--- src/rtl/uart_led_sequencer.sv ---
// ---------------------------------------------------------------------------
// uart_led_sequencer
//
// Turns one-byte commands from the UART receiver into 4-bit LED patterns.
// The patterns can be static, blinking or chasing. An internal prescaler
// times the animation. Each command is answered with an acknowledge byte,
// which is handed to the UART transmitter through a start/busy handshake.
//
// Command byte: opcode = RX_DATA[7:4], pattern = RX_DATA[3:0]
//   0x0N  static, LEDS_OUT = N
//   0x1N  blink,  LEDS_OUT alternates N / 0000 each tick, starting at N
//   0x2N  chase,  load N, then rotate left by one each tick
//   0x3x  clear,  static with LEDS_OUT = 0000
//   4..F  invalid: LEDs and mode are kept, ERR_CNT counts up (saturating)
//
// Handshake (TX side):
//   TX_START is a registered one-cycle request. It is raised only when the
//   ack slot is pending and TX_BUSY was low in the previous cycle. After each
//   request there is one guard cycle, so the transmitter has time to raise
//   TX_BUSY. TX_DATA is valid with TX_START and holds until the next request.
//   There is only one ack slot. A newer command overwrites a pending ack.
//
// Parameters:
//   TICK_DIV  clk cycles per animation tick (>= 2)
//   ACK_EN    1 = send acknowledge bytes, 0 = TX_START is never asserted
//
// Ports:
//   clk        system clock, rising edge
//   rst        synchronous active-high reset
//   RX_DATA    received command byte
//   RX_VALID   one-cycle strobe qualifying RX_DATA
//   TX_BUSY    transmitter busy
//   TX_DATA    acknowledge byte to transmitter
//   TX_START   one-cycle transmit request
//   LEDS_OUT   registered LED drive
//   MODE       00 static, 01 blink, 10 chase (mirrors the mode FSM state)
//   ERR_CNT    saturating count of invalid opcodes
//   ack_state  debug view of the ack FSM (00 idle, 01 pending, 10 sent)
// ---------------------------------------------------------------------------
module uart_led_sequencer #(
    parameter int TICK_DIV = 12_500_000,
    parameter bit ACK_EN   = 1'b1
) (
    input  logic       clk,
    input  logic       rst,
    input  logic [7:0] RX_DATA,
    input  logic       RX_VALID,
    input  logic       TX_BUSY,
    output logic [7:0] TX_DATA,
    output logic       TX_START,
    output logic [3:0] LEDS_OUT,
    output logic [1:0] MODE,
    output logic [7:0] ERR_CNT,
    output logic [1:0] ack_state
);

    localparam int CW = (TICK_DIV > 2) ? $clog2(TICK_DIV) : 1;
    localparam logic [CW-1:0] TICK_LAST = CW'(TICK_DIV - 1);

    localparam logic [7:0] ACK_OK  = 8'h41;  // 'A'
    localparam logic [7:0] ACK_ERR = 8'h45;  // 'E'

    typedef enum logic [1:0] {
        S_STATIC = 2'b00,
        S_BLINK  = 2'b01,
        S_CHASE  = 2'b10
    } mode_t;

    typedef enum logic [1:0] {
        A_IDLE = 2'b00,
        A_PEND = 2'b01,
        A_SENT = 2'b10
    } ack_t;

    // ------------------------------------------------------------------
    // Command decode
    // ------------------------------------------------------------------
    logic [3:0] opcode;
    logic [3:0] pat;
    logic       cmd;
    logic       op_valid;

    assign opcode   = RX_DATA[7:4];
    assign pat      = RX_DATA[3:0];
    assign cmd      = RX_VALID;
    assign op_valid = (opcode[3:2] == 2'b00);

    // ------------------------------------------------------------------
    // State
    // ------------------------------------------------------------------
    mode_t          mode_q, mode_d;
    ack_t           ack_q, ack_d;
    logic [CW-1:0]  cnt_q, cnt_d;
    logic           phase_q, phase_d;   // blink phase, 1 = pattern shown
    logic [3:0]     pat_q, pat_d;       // blink pattern
    logic [3:0]     leds_q, leds_d;
    logic [7:0]     err_q, err_d;
    logic [7:0]     slot_q, slot_d;     // single ack slot
    logic [7:0]     tx_data_q, tx_data_d;
    logic           tx_start_q, tx_start_d;
    logic           tick;

    // A tick that coincides with a command is discarded. The command
    // restarts the prescaler, and the tick does not take effect.
    assign tick = (cnt_q == TICK_LAST) && !cmd;

    // ------------------------------------------------------------------
    // Mode FSM: only commands change the mode
    // ------------------------------------------------------------------
    always_ff @(posedge clk) begin
        if (rst) begin
            mode_q <= S_STATIC;
        end else begin
            mode_q <= mode_d;
        end
    end

    always_comb begin
        mode_d = mode_q;
        if (cmd && op_valid) begin
            case (opcode[1:0])
                2'd0:    mode_d = S_STATIC;
                2'd1:    mode_d = S_BLINK;
                2'd2:    mode_d = S_CHASE;
                default: mode_d = S_STATIC;   // clear
            endcase
        end
    end

    // ------------------------------------------------------------------
    // Prescaler, LED pattern and error counter
    // ------------------------------------------------------------------
    always_comb begin
        cnt_d   = cnt_q;
        phase_d = phase_q;
        pat_d   = pat_q;
        leds_d  = leds_q;
        err_d   = err_q;

        if (cmd) begin
            // Every command restarts the timing. An invalid opcode also
            // restarts the timing, but the LEDs keep their current pattern.
            cnt_d   = '0;
            phase_d = 1'b1;
            if (op_valid) begin
                case (opcode[1:0])
                    2'd0: leds_d = pat;
                    2'd1: begin
                        pat_d  = pat;
                        leds_d = pat;
                    end
                    2'd2:    leds_d = pat;
                    default: leds_d = 4'b0000;
                endcase
            end else if (err_q != 8'hFF) begin
                err_d = err_q + 8'd1;
            end
        end else begin
            if (cnt_q == TICK_LAST) begin
                cnt_d = '0;
            end else begin
                cnt_d = cnt_q + CW'(1);
            end

            if (tick) begin
                case (mode_q)
                    S_BLINK: begin
                        phase_d = !phase_q;
                        leds_d  = phase_q ? 4'b0000 : pat_q;
                    end
                    S_CHASE: leds_d = {leds_q[2:0], leds_q[3]};
                    default: leds_d = leds_q;
                endcase
            end
        end
    end

    always_ff @(posedge clk) begin
        if (rst) begin
            cnt_q   <= '0;
            phase_q <= 1'b1;
            pat_q   <= 4'b0000;
            leds_q  <= 4'b0000;
            err_q   <= 8'h00;
        end else begin
            cnt_q   <= cnt_d;
            phase_q <= phase_d;
            pat_q   <= pat_d;
            leds_q  <= leds_d;
            err_q   <= err_d;
        end
    end

    // ------------------------------------------------------------------
    // Ack FSM
    // A new command always reloads the slot and returns the FSM to A_PEND.
    // If a command arrives in the same cycle that a pending ack could be
    // sent, the command wins. The older ack is replaced before it is sent.
    // ------------------------------------------------------------------
    always_ff @(posedge clk) begin
        if (rst) begin
            ack_q <= A_IDLE;
        end else begin
            ack_q <= ack_d;
        end
    end

    always_comb begin
        ack_d      = ack_q;
        slot_d     = slot_q;
        tx_start_d = 1'b0;
        tx_data_d  = tx_data_q;

        if (ACK_EN) begin
            if (cmd) begin
                slot_d = op_valid ? ACK_OK : ACK_ERR;
                ack_d  = A_PEND;
            end else begin
                case (ack_q)
                    A_PEND: begin
                        if (!TX_BUSY) begin
                            tx_start_d = 1'b1;
                            tx_data_d  = slot_q;
                            ack_d      = A_SENT;
                        end
                    end
                    A_SENT:  ack_d = A_IDLE;   // guard cycle
                    default: ack_d = A_IDLE;
                endcase
            end
        end else begin
            ack_d = A_IDLE;
        end
    end

    always_ff @(posedge clk) begin
        if (rst) begin
            slot_q     <= 8'h00;
            tx_start_q <= 1'b0;
            tx_data_q  <= 8'h00;
        end else begin
            slot_q     <= slot_d;
            tx_start_q <= tx_start_d;
            tx_data_q  <= tx_data_d;
        end
    end

    // ------------------------------------------------------------------
    // Outputs
    // ------------------------------------------------------------------
    assign LEDS_OUT  = leds_q;
    assign MODE      = mode_q;
    assign ERR_CNT   = err_q;
    assign TX_START  = tx_start_q;
    assign TX_DATA   = tx_data_q;
    assign ack_state = ack_q;

endmodule

--- config.mk ---
export PLATFORM = ihp-sg13g2
export DESIGN_NAME = uart_led_sequencer
export DESIGN_NICKNAME = d
export VERILOG_FILES = /design/src/rtl/uart_led_sequencer.sv
export SDC_FILE = /design/constraint.sdc
export NUM_CORES = 1
export LEC_CHECK = 0
export ABC_AREA = 1
export BUFFER_PORTS_ARGS = -buffer_cell sg13g2_buf_2
export CAP_MARGIN = 20
export CORE_ASPECT_RATIO = 0.6
export CORE_MARGIN = 22
export CORE_UTILIZATION = 51
export DETAILED_ROUTE_END_ITERATION = 6
export GPL_TIMING_DRIVEN = 0
export PLACE_DENSITY = 0.8
export SKIP_LAST_GASP = 1
export SLEW_MARGIN = 20
export SYNTH_ARGS = -nofsm -noshare
export SYNTH_HDL_FRONTEND = slang
export SYNTH_SLANG_ARGS = --single-unit
--- constraint.sdc ---
create_clock -name clk -period 1.54 [get_ports clk]
set_clock_uncertainty 0.1 [all_clocks]
set_input_delay 0.154 -clock clk [delete_from_list [all_inputs] [get_ports clk]]
set_output_delay 0.154 -clock clk [all_outputs]
set_load 0.01 [all_outputs]
After elaboration in Yosys (flattened, before gate mapping)
Index checks and enable logic that the tools add are counted.

Multiplexer cells: 12. Bitwise gates (word level): 4. $add $sub $neg: 2. Equal/unequal tests: 9. Reductions and logical operators: 17.

Operators by type and width (count): 24-bit by 1-bit adder with 24-bit output, second input constant (1); 24-bit equality test, second input constant (1); 4-bit two-way mux (5); 3-bit AND reduction (4); 3-bit OR reduction (3); 8-bit by 1-bit adder with 8-bit output, second input constant (1); 8-bit inequality test, second input constant (1); 4-bit case mux with 2 select lines (1); 2-bit by 1-bit equality test with 1-bit output, second input constant (3); 2-bit equality test, second input constant (2); 2-bit zero test (2); 1-bit two-way mux (4); 1-bit NOT (4); 2-bit case mux with 2 select lines (1); 3-bit two-way mux (1); 3-bit inequality test, second input constant (1); 3-bit nonzero test (1); 1-bit logical AND (2); 1-bit zero test (2); 2-bit by 1-bit inequality test with 1-bit output, second input constant (1); 2-bit AND reduction (1); 2-bit nonzero test (1); 2-bit OR reduction (1).

Output and inout port bits: 25. Register bits: 62. Input port bits: 12.

Longest topological paths before layout
Gate-level depths: netlist (run 1).

Word-level depth: 5. Gate-level depth with buffers: 13. Mapped depth without buffers: 13.

Worst setup path before layout (run 1)
No wires, ideal clock.

Path kind: register to register. Start point: register cnt_q[0]. End point: register cnt_q[23]. Slack: -0.072 ns. Data required time: 1.320 ns. Arrival time: 1.392 ns. Setup time: 0.120 ns. Stages on the path, launching flop included: 10. Cells stage by stage: dfrbpq_1 > nand3_1 > nor3_2 > nand4_1 > nor3_2 > nand4_1 > nor3_2 > nand3_1 > nand2_1 > nor2b_2.

Longest elaborated chain between the ends: 2.

Ends and longest elaborated chain: start: declaration (RTL line 93) `logic [CW-1:0] cnt_q, cnt_d;`; start signal: assignment (RTL line 186) `cnt_q <= cnt_d;`; parallel branches: the longest is 2 deep, another holds 24-bit by 1-bit adder with 24-bit output.

Several ways; the timed one is not identified. A chain may end at the register's enable or synchronous reset.

Worst setup path in the final report (run 1)
Start point: register cnt_q[1]. End point: register cnt_q[23].

Same word-level chain as after synthesis.

==> results.md, run 1 <==
* Antenna violations before repair at 0
* Post-Place Setup Slack at -445 ps
* Clock input transition at the sequential cells of the worst setup and hold paths at 50 ps
* Longest Clk Path Bufs at 2
* Category of the worst setup path launch point: flip-flop
* CTS HTree Levels at 3
* Die span in y at 116 µm
* Result of the run: finished, violations left
* PwrDens at 424 nW/µm²
* Upper clock frequency limit at 0.612 GHz
* Inserted tap cell count at 0
* Share of cells above drive strength 1 at 18.0%
* Commonest cells after routing, fill and taps aside: sg13g2_buf_1 (52), sg13g2_tiehi (50), sg13g2_dfrbpq_1 (48), sg13g2_inv_1 (45), sg13g2_nor2_1 (36)
* Metal3 wirelength from detailed routing at 4060 µm
* Max-fanout violation count at 0
* Metal4 WL at 598 µm
* Latest clock arrival within the worst-skew pair at 240 ps
* Hold crit path type: primary input to flip-flop
* Netlist Area Pre-Place at around 4400 µm²
* Number of synthesis warnings at 1
* Area share of the largest cell type after synthesis at 56.2%
* Detail-routed via count per cell at approximately 5.4
* Max Fanout on Critical Path at 4
* Worst R2R Setup Slack at -90 ps
* Weighted congestion reported at the end of routability-driven placement at between 0.5 and 0.6
* Detailed-placement wirelength estimate at 6250 µm
* Core occupancy in the finished layout at 70.9%
* Slew headroom at a little under nine tenths
* Number of failing hold endpoints at the final stage at 0
* Area overhead of the layout relative to synthesis at 31.6%
* Post-route setup slack at -94.5 ps
* Site Rows at 18
* Seq cells post-synth at 50
* Largest area contributor in the netlist: sg13g2_dfrbpq_1
* Crit path kind: flip-flop to flip-flop
* RSZ-0062 raised after global routing: yes
* Failing checks: negative setup slack
* Largest net degree at the start of global routing at 9
* DR vias at 2332
* Port Buf Inserts at 30
* Detailed-route DRC error count at 0
* Final TNS setup at -452 ps
* Number of filler instances in the final layout at 379
* TritonCTS clock tree: done
* ANT cells at 0
* Distinct cell type count of the synthesized netlist at 23
* Cells taking the most area after synthesis: sg13g2_dfrbpq_1 (56%), sg13g2_nor2_1 (6.8%), sg13g2_nor3_1 (6.7%)
* Synth Area per Inst at 15.4 µm²
* Number of clock buffers inserted by TritonCTS at 9
* First DRT Iteration DRCs at 171
* Arrival time at the worst endpoint at 1660 ps
* Final cycle utilization of the critical path at 106%
* Total GRT Usage at 6.81%
* Part of the Yosys area used for sequential elements at ~56%
* CP Capture Type: flip-flop
* Clock period minus worst slack at 1630 ps
* DIE AREA at 18900 µm²
* Final hold slack at 46.3 ps
* Leakage component of the power at 176 nW
* VDD IR max at 6.47 mV
* Number of global-route vias before repair at ~2400
* Master cell of the clock root buffer: sg13g2_buf_4
* Number of detailed-route iterations in the first pass at 4
* Count of mapped cells out of synthesis at 284
* Final antenna-violating net count at 0
* Wire length of the first global-routing pass at approximately 15000 µm
* WL final at 9220 µm
* Per-cell routed wire length at between 20 and 25 µm
* Most common library cell in the layout ignoring fill and taps: sg13g2_buf_1
* Chip width at 163 µm
* Total number of nets in the final design at 441
* Area of the placeable core at around 8100 µm²
* Transition time at the pin with the least slew margin at approximately 370 ps
* Endpoint required time on the critical path at 1570 ps
* Wire length on Metal2 at 4560 µm
* Count of max-cap constraint violations at 0
* Top Ports at 37
* Final global-route overflow total at 0
* Final max-slew violation count at 0
* Initial Util at 53.8%
* Count of endpoints failing setup in the final report at 9
* Clk sink count at 50
[repair_timing]
item | CTS | global route
endpoints found under the hold margin | 3 | 0
hold buffers | 2 | 0
endpoints found under the setup margin | 22 | 32
pin swaps | 16 | 16
setup buffers | 53 | 13
gates resized for setup | 14 | 18
[flip-flops by register name, indices dropped and copies added, names as in the netlist]
name / cells
cnt_q: 24
ERR_CNT: 8
LEDS_OUT: 4
pat_q: 4
MODE: 2
TX_DATA: 2
ack_state: 2
slot_q: 2
TX_START: 1
phase_q: 1
[critical path: stages, from the launching register on]
cell and delay, ps:
sg13g2_dfrbpq_2 200, sg13g2_nand3_1 140, sg13g2_nor3_2 130, sg13g2_nand4_1 160, sg13g2_nor3_2 130, sg13g2_nand4_1 110
sg13g2_buf_2 120, sg13g2_nor3_2 120, sg13g2_buf_1 100, sg13g2_nand4_1 100, sg13g2_nand2_1 70, sg13g2_nor2b_2 30
[where the power goes]
part,total (mW),switching [mW],internal (mW)
registers,1.78,0.00922,1.77
logic,0.127,0.0796,0.0469
clock network,0.523,0.296,0.227
[cells by family (layout without fill, tap and decap cells)]
logic type	after synthesis	count (layout)	synth area share (%)
XOR/XNOR	2	2	0.666
buffers and inverters	55	151	7.37
AO/OA/AOI/OAI	39	39	8.61
AND/OR/NAND/NOR	136	136	26.8
flip-flops	50	50	56.2
other	2	55	0.333
[through the flow]
| step | instance area, µm² | cells | power, mW |
|---|---|---|---|
| finish | 5740 | 433 | 2.43 |
| global route | 5740 | 433 | 2.50 |
| CTS | 5660 | 435 | 2.43 |
| detailed placement | 5070 | 374 | 1.91 |
| global placement | 5020 | 367 | 1.90 |
| floorplan | 4750 | 337 | 1.87 |
[routing by layer]
| layer | track usage, % | vias to the layer above | part of all wire [%] |
|---|---|---|---|
| Metal5 | 0 | - | 0 |
| Metal4 | 0.472 | 0 | 6.5 |
| Metal3 | 10.9 | 85 | 44 |
| Metal2 | 16.5 | 1039 | 49 |
| Metal1 | - | 1208 | - |
[cell type report]
| class | count | area [µm²] | share of cell area, % |
|---|---|---|---|
| clock buffer | 9 | 131 | 2.28 |
| buffer | 11 | 96.2 | 1.68 |
| timing repair buffer | 82 | 717 | 12.5 |
| sequential | 50 | 2450 | 42.7 |
| clock inverter | 6 | 32.7 | 0.569 |
| multi-input combinational | 177 | 1670 | 29.1 |
| tie | 55 | 399 | 6.96 |
| inverter | 43 | 241 | 4.20 |
[cells in the mapped netlist, drive strengths merged]
cell	number
and2	2
a21o	4
dfrbpq	50
xnor2	2
nand2	29
nor2	41
inv	43
a22oi	4
nor4	6
nand4	5
tiehi	1
nand2b	1
nor3	35
nand3	9
nand3b	1
nor2b	7
a21oi	19
o21ai	12
tielo	1
buf	12
[path summary, 6_finish.rpt]
path / depth (start not counted) / startpoint / to
max reg2reg: 11 / cnt_q[1]$_SDFF_PP0_ / cnt_q[23]$_SDFF_PP0_
min: 3 / RX_DATA[2] / pat_q[2]$_SDFFE_PP0P_
max: 11 / cnt_q[1]$_SDFF_PP0_ / cnt_q[23]$_SDFF_PP0_
min reg2reg: 2 / slot_q[2]$_SDFFE_PP0P_ / TX_DATA[2]$_SDFFE_PP0P_
Note: power is estimated with default switching activity, not from simulation.
==> run 2, diff against run 1 <==
--- a/config.mk
+++ b/config.mk
@@ -9,7 +9,7 @@
 export BUFFER_PORTS_ARGS = -buffer_cell sg13g2_buf_2
 export CAP_MARGIN = 20
 export CORE_ASPECT_RATIO = 0.6
-export CORE_MARGIN = 22
+export CORE_MARGIN = 20
 export CORE_UTILIZATION = 51
 export DETAILED_ROUTE_END_ITERATION = 6
 export GPL_TIMING_DRIVEN = 0
==> run 2 against run 1 <==
The flow still finishes with violations (negative setup slack). Sequential power about the same. Combinational power fell by 6%. First-iteration DRC count down 44%. Largest power group unchanged. Utilization is 2.2 points lower. Via count is 11% lower. Register-to-register slack about the same. Setup slack gained 9.5 ps. Die area is 5.8% lower. Critical path type unchanged. Cell count decreased by 3.2%. Global-route usage shrank 0.46 points.
==> results.md, run 2 (synthesis results as in run 1) <==
* Final max-slew violation count at 0 (unchanged)
* Slew headroom at 86.1% (+0.80 points)
* DIE AREA at 17800 µm² (-5.8%)
* Placed cell count at 374 (unchanged)
* Initial Util at 53.8% (unchanged)
* Commonest cells after routing, fill and taps aside: sg13g2_tiehi (50), sg13g2_dfrbpq_1 (48), sg13g2_inv_1 (47), sg13g2_buf_1 (42), sg13g2_nor2_1 (37)
* Max-fanout violation count at 0 (unchanged)
* Clk sink count at 50 (unchanged)
* Detailed-route DRC error count at 0 (unchanged)
* CTS HTree Levels at 3 (unchanged)
* Site Rows at 18 (unchanged)
* Most common library cell in the layout ignoring fill and taps: sg13g2_tiehi
* Crit path kind: flip-flop to flip-flop
* Count of max-cap constraint violations at 0 (unchanged)
* Leakage component of the power at 179 nW (+1.8%)
* Top Ports at 37 (unchanged)
* Number of detailed-route iterations in the first pass at 4 (unchanged)
* Busiest layer in global routing: Metal2
* Number of clock buffers inserted by TritonCTS at 9 (unchanged)
* Metal4 track demand over resource in global routing at 0% (-0.47 points)
* Hold path depth at 3 (unchanged)
* Area overhead of the layout relative to synthesis at 27.6%
* Upper clock frequency limit at 0.615 GHz (+0.58%)
* Clock input transition at the sequential cells of the worst setup and hold paths at 50 ps (about the same)
* Count of endpoints failing setup in the final report at 11 (+2)
* Total number of nets in the final design at 427 (-3.2%)
* Largest reg by FF count: cnt_q
* Die span in y at 112 µm (-3.5%)
* Max Fanout on Critical Path at 5 (+1)
* Result of the run: finished, violations left
* Number of non-filler instances in the completed layout at 419 (-3.2%)
* Total GRT Usage at 6.35% (-0.46 points)
* Final antenna-violating net count at 0 (unchanged)
* Failing checks: negative setup slack
* Latest clock arrival within the worst-skew pair at 230 ps (about the same)
* Metal3 routing resource usage after global routing at 10.6% (-0.29 points)
* Arrival time at the worst endpoint at 1640 ps (-20 ps)
* Per-cell routed wire length at 19.4 µm (-8.8%)
* CP Capture Type: flip-flop
* CP endpoint: cnt_q[20]$_SDFF_PP0_
* Antenna violations before repair at 0 (unchanged)
* Detail-routed via count per cell at 4.97 (-7.6%)
* Endpoint required time on the critical path at 1550 ps (-20 ps)
* Final global-route overflow total at 0 (unchanged)
* TritonCTS clock tree: done
* FF-to-FF Start: cnt_q[1]$_SDFF_PP0_
* Wire length of the first global-routing pass at 13100 µm (-11%)
* Post-route setup slack at -85.0 ps (+9.47 ps)
* Inserted tap cell count at 0 (unchanged)
* PwrDens at 434 nW/µm² (+2.6%)
* Master cell of the clock root buffer: sg13g2_buf_4
* Grt Metal2 use at 15.5% (-1.1 points)
* Hold crit path type: primary input to flip-flop
* Chip width at 159 µm (-2.4%)
* Share of cells above drive strength 1 at 15.5% (-2.5 points)
* Total chip power at 2.42 mW (-0.55%)
* Worst R2R End: cnt_q[20]$_SDFF_PP0_
* Number of global-route vias before repair at 2230 (-7.0%)
* Weighted congestion reported at the end of routability-driven placement at 0.525 (+3.0%)
* Transition time at the pin with the least slew margin at 349 ps (-20.1 ps)
* Worst R2R Setup Slack at -80 ps (about the same)
* WL final at 8140 µm (-12%)
* Clock period minus worst slack at 1620 ps (-9.47 ps)
* Detailed-placement wirelength estimate at 6020 µm (-3.7%)
* Start point of the critical path: cnt_q[1]$_SDFF_PP0_
* Longest Clk Path Bufs at 2 (unchanged)
* Area of the placeable core at 8100 µm² (unchanged)
* ANT cells at 0 (unchanged)
* DR vias at 2084 (-11%)
* Number of failing hold endpoints at the final stage at 0 (unchanged)
* First DRT Iteration DRCs at 96 (-44%)
* Max FFs per register at 24 (unchanged)
* VDD IR max at 10.7 mV (+65%)
* Largest net degree at the start of global routing at 9 (unchanged)
* RSZ-0062 raised after global routing: yes
* Final cycle utilization of the critical path at 106% (-0.62 points)
* Port Buf Inserts at 30 (unchanged)
* Category of the worst setup path launch point: flip-flop
* Core occupancy in the finished layout at 68.7% (-2.2 points)
* Worst-case reg-to-reg path depth at 10 (-1)
[run 2: cell types whose count changed in the layout (fill, tap and decap cells not counted), moves of 2 or more]
cell            change
sg13g2_buf_1       -10
sg13g2_nor3_1       +3
sg13g2_nor3_2       -3
sg13g2_a21oi_1      +2
sg13g2_a21oi_2      -2
sg13g2_buf_2        -2
sg13g2_inv_1        +2
sg13g2_inv_2        -2
[run 2: layer usage]
metal | vias up | routed length, µm
Metal4 | 2 | 61
Metal1 | 1175 | -
Metal2 | 887 | 4390
Metal3 | 20 | 3670
Metal5 | - | 14
[run 2: repair_timing]
item                                    4_1_cts  5_1_grt
pin swaps                                    11       10
endpoints found under the setup margin       25       27
setup buffers                                33       12
gates resized for setup                      10       11
hold buffers                                  2        0
endpoints found under the hold margin         3        0
[run 2: how the worst min path moves through the flow]
| stage | startpoint | to | slack [ps] |
|---|---|---|---|
| after detailed placement | cnt_q[0]$_SDFF_PP0_ | cnt_q[0]$_SDFF_PP0_ | 160 |
| after global routing | RX_DATA[2] | pat_q[2]$_SDFFE_PP0P_ | 20 |
| after CTS | RX_DATA[1] | pat_q[1]$_SDFFE_PP0P_ | 30 |
| after floorplan | rst | ERR_CNT[0]$_SDFFE_PP0P_ | 110 |
| after global placement | cnt_q[0]$_SDFF_PP0_ | cnt_q[0]$_SDFF_PP0_ | 160 |
| final | RX_DATA[2] | pat_q[2]$_SDFFE_PP0P_ | 40 |
[run 2: layout make-up]
| cell class | count | area, µm² |
|---|---|---|
| buffer | 10 | 72.6 |
| clock buffer | 9 | 131 |
| clock inverter | 6 | 32.7 |
| fill | 416 | 2530 |
| inverter | 43 | 238 |
| multi-input combinational | 177 | 1630 |
| sequential | 50 | 2450 |
| tie | 55 | 399 |
| timing repair buffer | 69 | 611 |
[run 2: critical path: stages (launching register included)]
cell and delay (ps):
sg13g2_dfrbpq_2 200, sg13g2_nand3_1 130, sg13g2_nor3_2 120, sg13g2_nand4_1 160
sg13g2_nor3_2 130, sg13g2_nand4_1 110, sg13g2_buf_2 120, sg13g2_nor4_2 110
sg13g2_buf_2 150, sg13g2_nand2b_1 90, sg13g2_a21oi_1 80
[run 2: power by group]
group | total (mW) | switching (mW) | internal, mW
Clock | 0.517 | 0.290 | 0.227
Combinational | 0.119 | 0.0752 | 0.0437
Sequential | 1.78 | 0.00911 | 1.77
Total | 2.42 | 0.374 | 2.04
[run 2: per-stage QoR]
stage / hold WS, ps / setup WS [ps] / TNS [ps] / area, µm²
after floorplan: 113 / -71.7 / -348 / 4750
after detailed placement: 163 / -445 / -5300 / 5070
final: 37.1 / -85.0 / -458 / 5560
after global placement: 158 / -348 / -3450 / 5020
after CTS: 26.4 / -139 / -1110 / 5470
after global routing: 24.5 / -241 / -2990 / 5560
==> run 3, diff against run 2 <==
--- a/config.mk
+++ b/config.mk
@@ -5,7 +5,7 @@
 export SDC_FILE = /design/constraint.sdc
 export NUM_CORES = 1
 export LEC_CHECK = 0
-export ABC_AREA = 1
+export ABC_AREA = 0
 export BUFFER_PORTS_ARGS = -buffer_cell sg13g2_buf_2
 export CAP_MARGIN = 20
 export CORE_ASPECT_RATIO = 0.6
==> run 3 against run 2 <==
The run now ends clean. Sequential power barely moved. Critical path depth fell by 3. Area after synthesis rose by 3.0%. Setup slack improved by 190 ps. Largest power group unchanged. Routed wire length fell by 6.1%. Count of clock-buffer cells in the layout did not move. Critical endpoint unchanged. Critical path type unchanged. Non-clock buffer count fell by 19.
==> results.md, run 3 <==
* Leading cell types by count after synthesis: sg13g2_dfrbpq_1 (50), sg13g2_nor2_1 (41), sg13g2_nand2_1 (19), sg13g2_xor2_1 (19), sg13g2_buf_1 (13)
* Max FFs per register at 24 (unchanged)
* Result of the run: finished, final reports clean
* Total GRT Usage at 6.11% (-0.24 points)
* Port Buf Inserts at 30 (unchanged)
* Crit path kind: flip-flop to flip-flop
* Final cycle utilization of the critical path at 93.5% (-12 points)
* Worst R2R Setup Slack at 100 ps (+190 ps)
* Top Ports at 37 (unchanged)
* Category of the worst setup path launch point: flip-flop
* Final standard cell area without fillers at 5440 µm² (-2.2%)
* CTS HTree Levels at 3 (unchanged)
* Ys flop type: sg13g2_dfrbpq_1
* Detailed-route DRC error count at 0 (unchanged)
* Area overhead of the layout relative to synthesis at 21.2%
* Final antenna-violating net count at 0 (unchanged)
* Cells taking the most area after synthesis: sg13g2_dfrbpq_1 (55%), sg13g2_nor2_1 (6.6%), sg13g2_xor2_1 (6.1%)
* TritonCTS clock tree: done
* Start point of the critical path: cnt_q[6]$_SDFF_PP0_
* Fraction of the mapped netlist area in simple logic gates at 25.9% (-0.94 points)
* Post-Place Setup Slack at -192 ps (+254 ps)
* Hold crit path type: primary input to flip-flop
* Detailed-placement wirelength estimate at 5900 µm (-2.0%)
* Endpoint required time on the critical path at 1560 ps (about the same)
* PwrDens at 442 nW/µm² (+1.8%)
* Master cell of the clock root buffer: sg13g2_buf_4
* Detail-routed via count per cell at 5.22 (+4.9%)
* Xor and xnor area share after synthesis at 9.37% (+8.7 points)
* Number of detailed-route iterations in the first pass at 4 (unchanged)
* Largest net degree at the start of global routing at 9 (unchanged)
* CP Capture Type: flip-flop
* Total number of nets in the final design at 373 (-13%)
* Initial Util at 54.6% (+0.73 points)
* Slew headroom at 88.3% (+2.3 points)
* Placed Instance Area at 5190 µm² (+2.4%)
* Largest area contributor in the netlist: sg13g2_dfrbpq_1
* Max Fanout on Critical Path at 8 (+3)
* WL final at 7640 µm (-6.1%)
* Final max-slew violation count at 0 (unchanged)
* Wire length of the first global-routing pass at 12400 µm (-5.2%)
* Area share of the largest cell type after synthesis at 54.5% (-1.6 points)
* Placed cell count at 341 (-8.8%)
* Max-fanout violation count at 0 (unchanged)
* Weighted congestion reported at the end of routability-driven placement at 0.510 (-2.8%)
* Leakage component of the power at 198 nW (+10%)
* Most instantiated library cell after synthesis: sg13g2_dfrbpq_1
* Area of the placeable core at 8230 µm² (+1.6%)
* CP most frequent cell: sg13g2_nand4_1
* Chip width at 161 µm (+1.1%)
* Post-route setup slack at 100 ps (+185 ps)
* Number of filler instances in the final layout at 411 (-1.2%)
* Latest clock arrival within the worst-skew pair at 240 ps (about the same)
* Mux contribution to synthesized area at 1.62% (+1.6 points)
* Clk sink count at 50 (unchanged)
* Transition time at the pin with the least slew margin at 292 ps (-57.2 ps)
* Count of max-cap constraint violations at 0 (unchanged)
* RSZ-0062 raised after global routing: yes
* Inserted tap cell count at 0 (unchanged)
* Final TNS setup at 0 ps (+458 ps)
* Clock period minus worst slack at 1440 ps (-185 ps)
* Die span in y at 113 µm (+0.95%)
* Clock input transition at the sequential cells of the worst setup and hold paths at 50 ps (about the same)
* Part of the Yosys area used for sequential elements at 54.5% (-1.6 points)
* Main combinational cell family by area after synthesis: simple AND/OR/NAND/NOR gates
* Master of the slowest instance on the critical path: sg13g2_dfrbpq_1
* Antenna violations before repair at 0 (unchanged)
* Per-cell routed wire length at 20.9 µm (+7.8%)
* FF-to-FF Start: cnt_q[6]$_SDFF_PP0_
* Seq cells post-synth at 50 (unchanged)
* Count of mapped cells out of synthesis at 252 (-11%)
* ANT cells at 0 (unchanged)
* Number of clock buffers inserted by TritonCTS at 9 (unchanged)
* Count of endpoints failing setup in the final report at 0 (-11)
* Distinct cell type count of the synthesized netlist at 28 (+22%)
* Upper clock frequency limit at 0.694 GHz (+13%)
* Core occupancy in the finished layout at 66.1% (-2.6 points)
* Total chip power at 2.41 mW (-0.49%)
* Cell-by-cell listing of the critical path: nand4_1, nor4_2, buf_4, buf_2, nand4_1, xor2_1, nor2_2
* VDD IR max at 7.97 mV (-25%)
* Final global-route overflow total at 0 (unchanged)
* Largest reg by FF count: cnt_q
* DIE AREA at 18200 µm² (+2.1%)
* Site Rows at 18 (unchanged)
* CP endpoint: cnt_q[20]$_SDFF_PP0_
* Netlist Area Pre-Place at 4490 µm² (+3.0%)
* Worst-case reg-to-reg path depth at 7 (-3)
* First DRT Iteration DRCs at 94 (-2.1%)
* Number of failing hold endpoints at the final stage at 0 (unchanged)
* Number of synthesis warnings at 1 (unchanged)
* Slowest Stage Delay on Critical Path at 250 ps (+50 ps)
* Longest Clk Path Bufs at 2 (unchanged)
* Number of non-filler instances in the completed layout at 365 (-13%)
* Worst R2R End: cnt_q[20]$_SDFF_PP0_
* Compound-gate portion of the synthesized area at 5.13% (-3.5 points)
* Commonest cells after routing, fill and taps aside: sg13g2_dfrbpq_1 (50), sg13g2_tiehi (50), sg13g2_nor2_1 (41), sg13g2_buf_2 (38), sg13g2_buf_1 (20)
* Share of cells above drive strength 1 at 14.5% (-0.99 points)
* Arrival time at the worst endpoint at 1460 ps (-180 ps)
* Synth Area per Inst at 17.8 µm² (+16%)
* DR vias at 1904 (-8.6%)
* Final hold slack at 22.4 ps (-14.6 ps)
* Number of global-route vias before repair at 1995 (-11%)
-- run 3: worst min-delay path by stage --
stage	start	endpoint	slack, ps	cells past startpoint
floorplan	TX_BUSY	TX_START$_SDFF_PP0_	120	1
global placement	slot_q[0]$_SDFFE_PP0P_	slot_q[0]$_SDFFE_PP0P_	180	2
detailed placement	slot_q[0]$_SDFFE_PP0P_	TX_DATA[0]$_SDFFE_PP0P_	180	2
CTS	RX_DATA[5]	MODE[1]$_SDFFE_PP0P_	20	3
global route	RX_DATA[5]	MODE[1]$_SDFFE_PP0P_	0.2	3
finish	RX_DATA[5]	MODE[1]$_SDFFE_PP0P_	20	3
-- run 3: cell families after synthesis --
logic type	count (synthesis)
multiplexers	4
AO/OA/AOI/OAI	20
other	2
XOR/XNOR	29
buffers and inverters	19
AND/OR/NAND/NOR	128
flip-flops	50
-- run 3: repair_timing --
item                                    4_1_cts  5_1_grt
endpoints found under the setup margin       20       16
hold endpoints to repair                      2        0
pin swaps                                     2        1
hold buffers                                  1        0
setup buffers                                 6        2
gates resized for setup                       0        3
-- run 3: report_power, final --
part           switching, mW  internal [mW]
Combinational         0.0640         0.0399
Clock                  0.291          0.227
Sequential            0.0128           1.77
Total                  0.368           2.04
-- run 3: critical path: cells and delay by family, from the launching register on --
family	cells	cell delay (ps)
and+or+nand+nor	4	580
buffers and inverters	2	270
DFF	1	250
xor gates and xnor gates	1	130
-- run 3: cell type report --
cell class / instances / area (µm²) / share of cell area [%]
sequential: 50 / 2450 / 45.0
clock buffer: 9 / 131 / 2.40
tie: 55 / 399 / 7.34
multi-input combinational: 181 / 1890 / 34.7
buffer: 15 / 118 / 2.17
timing repair buffer: 45 / 403 / 7.40
inverter: 4 / 21.8 / 0.400
clock inverter: 6 / 32.7 / 0.600
-- run 3: metal layers --
layer / up-vias / routed length, µm / global-route usage (%)
Metal1: 1065 / - / -
Metal2: 820 / 3800 / 14.7
Metal3: 19 / 3760 / 10.3
Metal4: 0 / 78 / 0
Metal5: - / 0 / 0
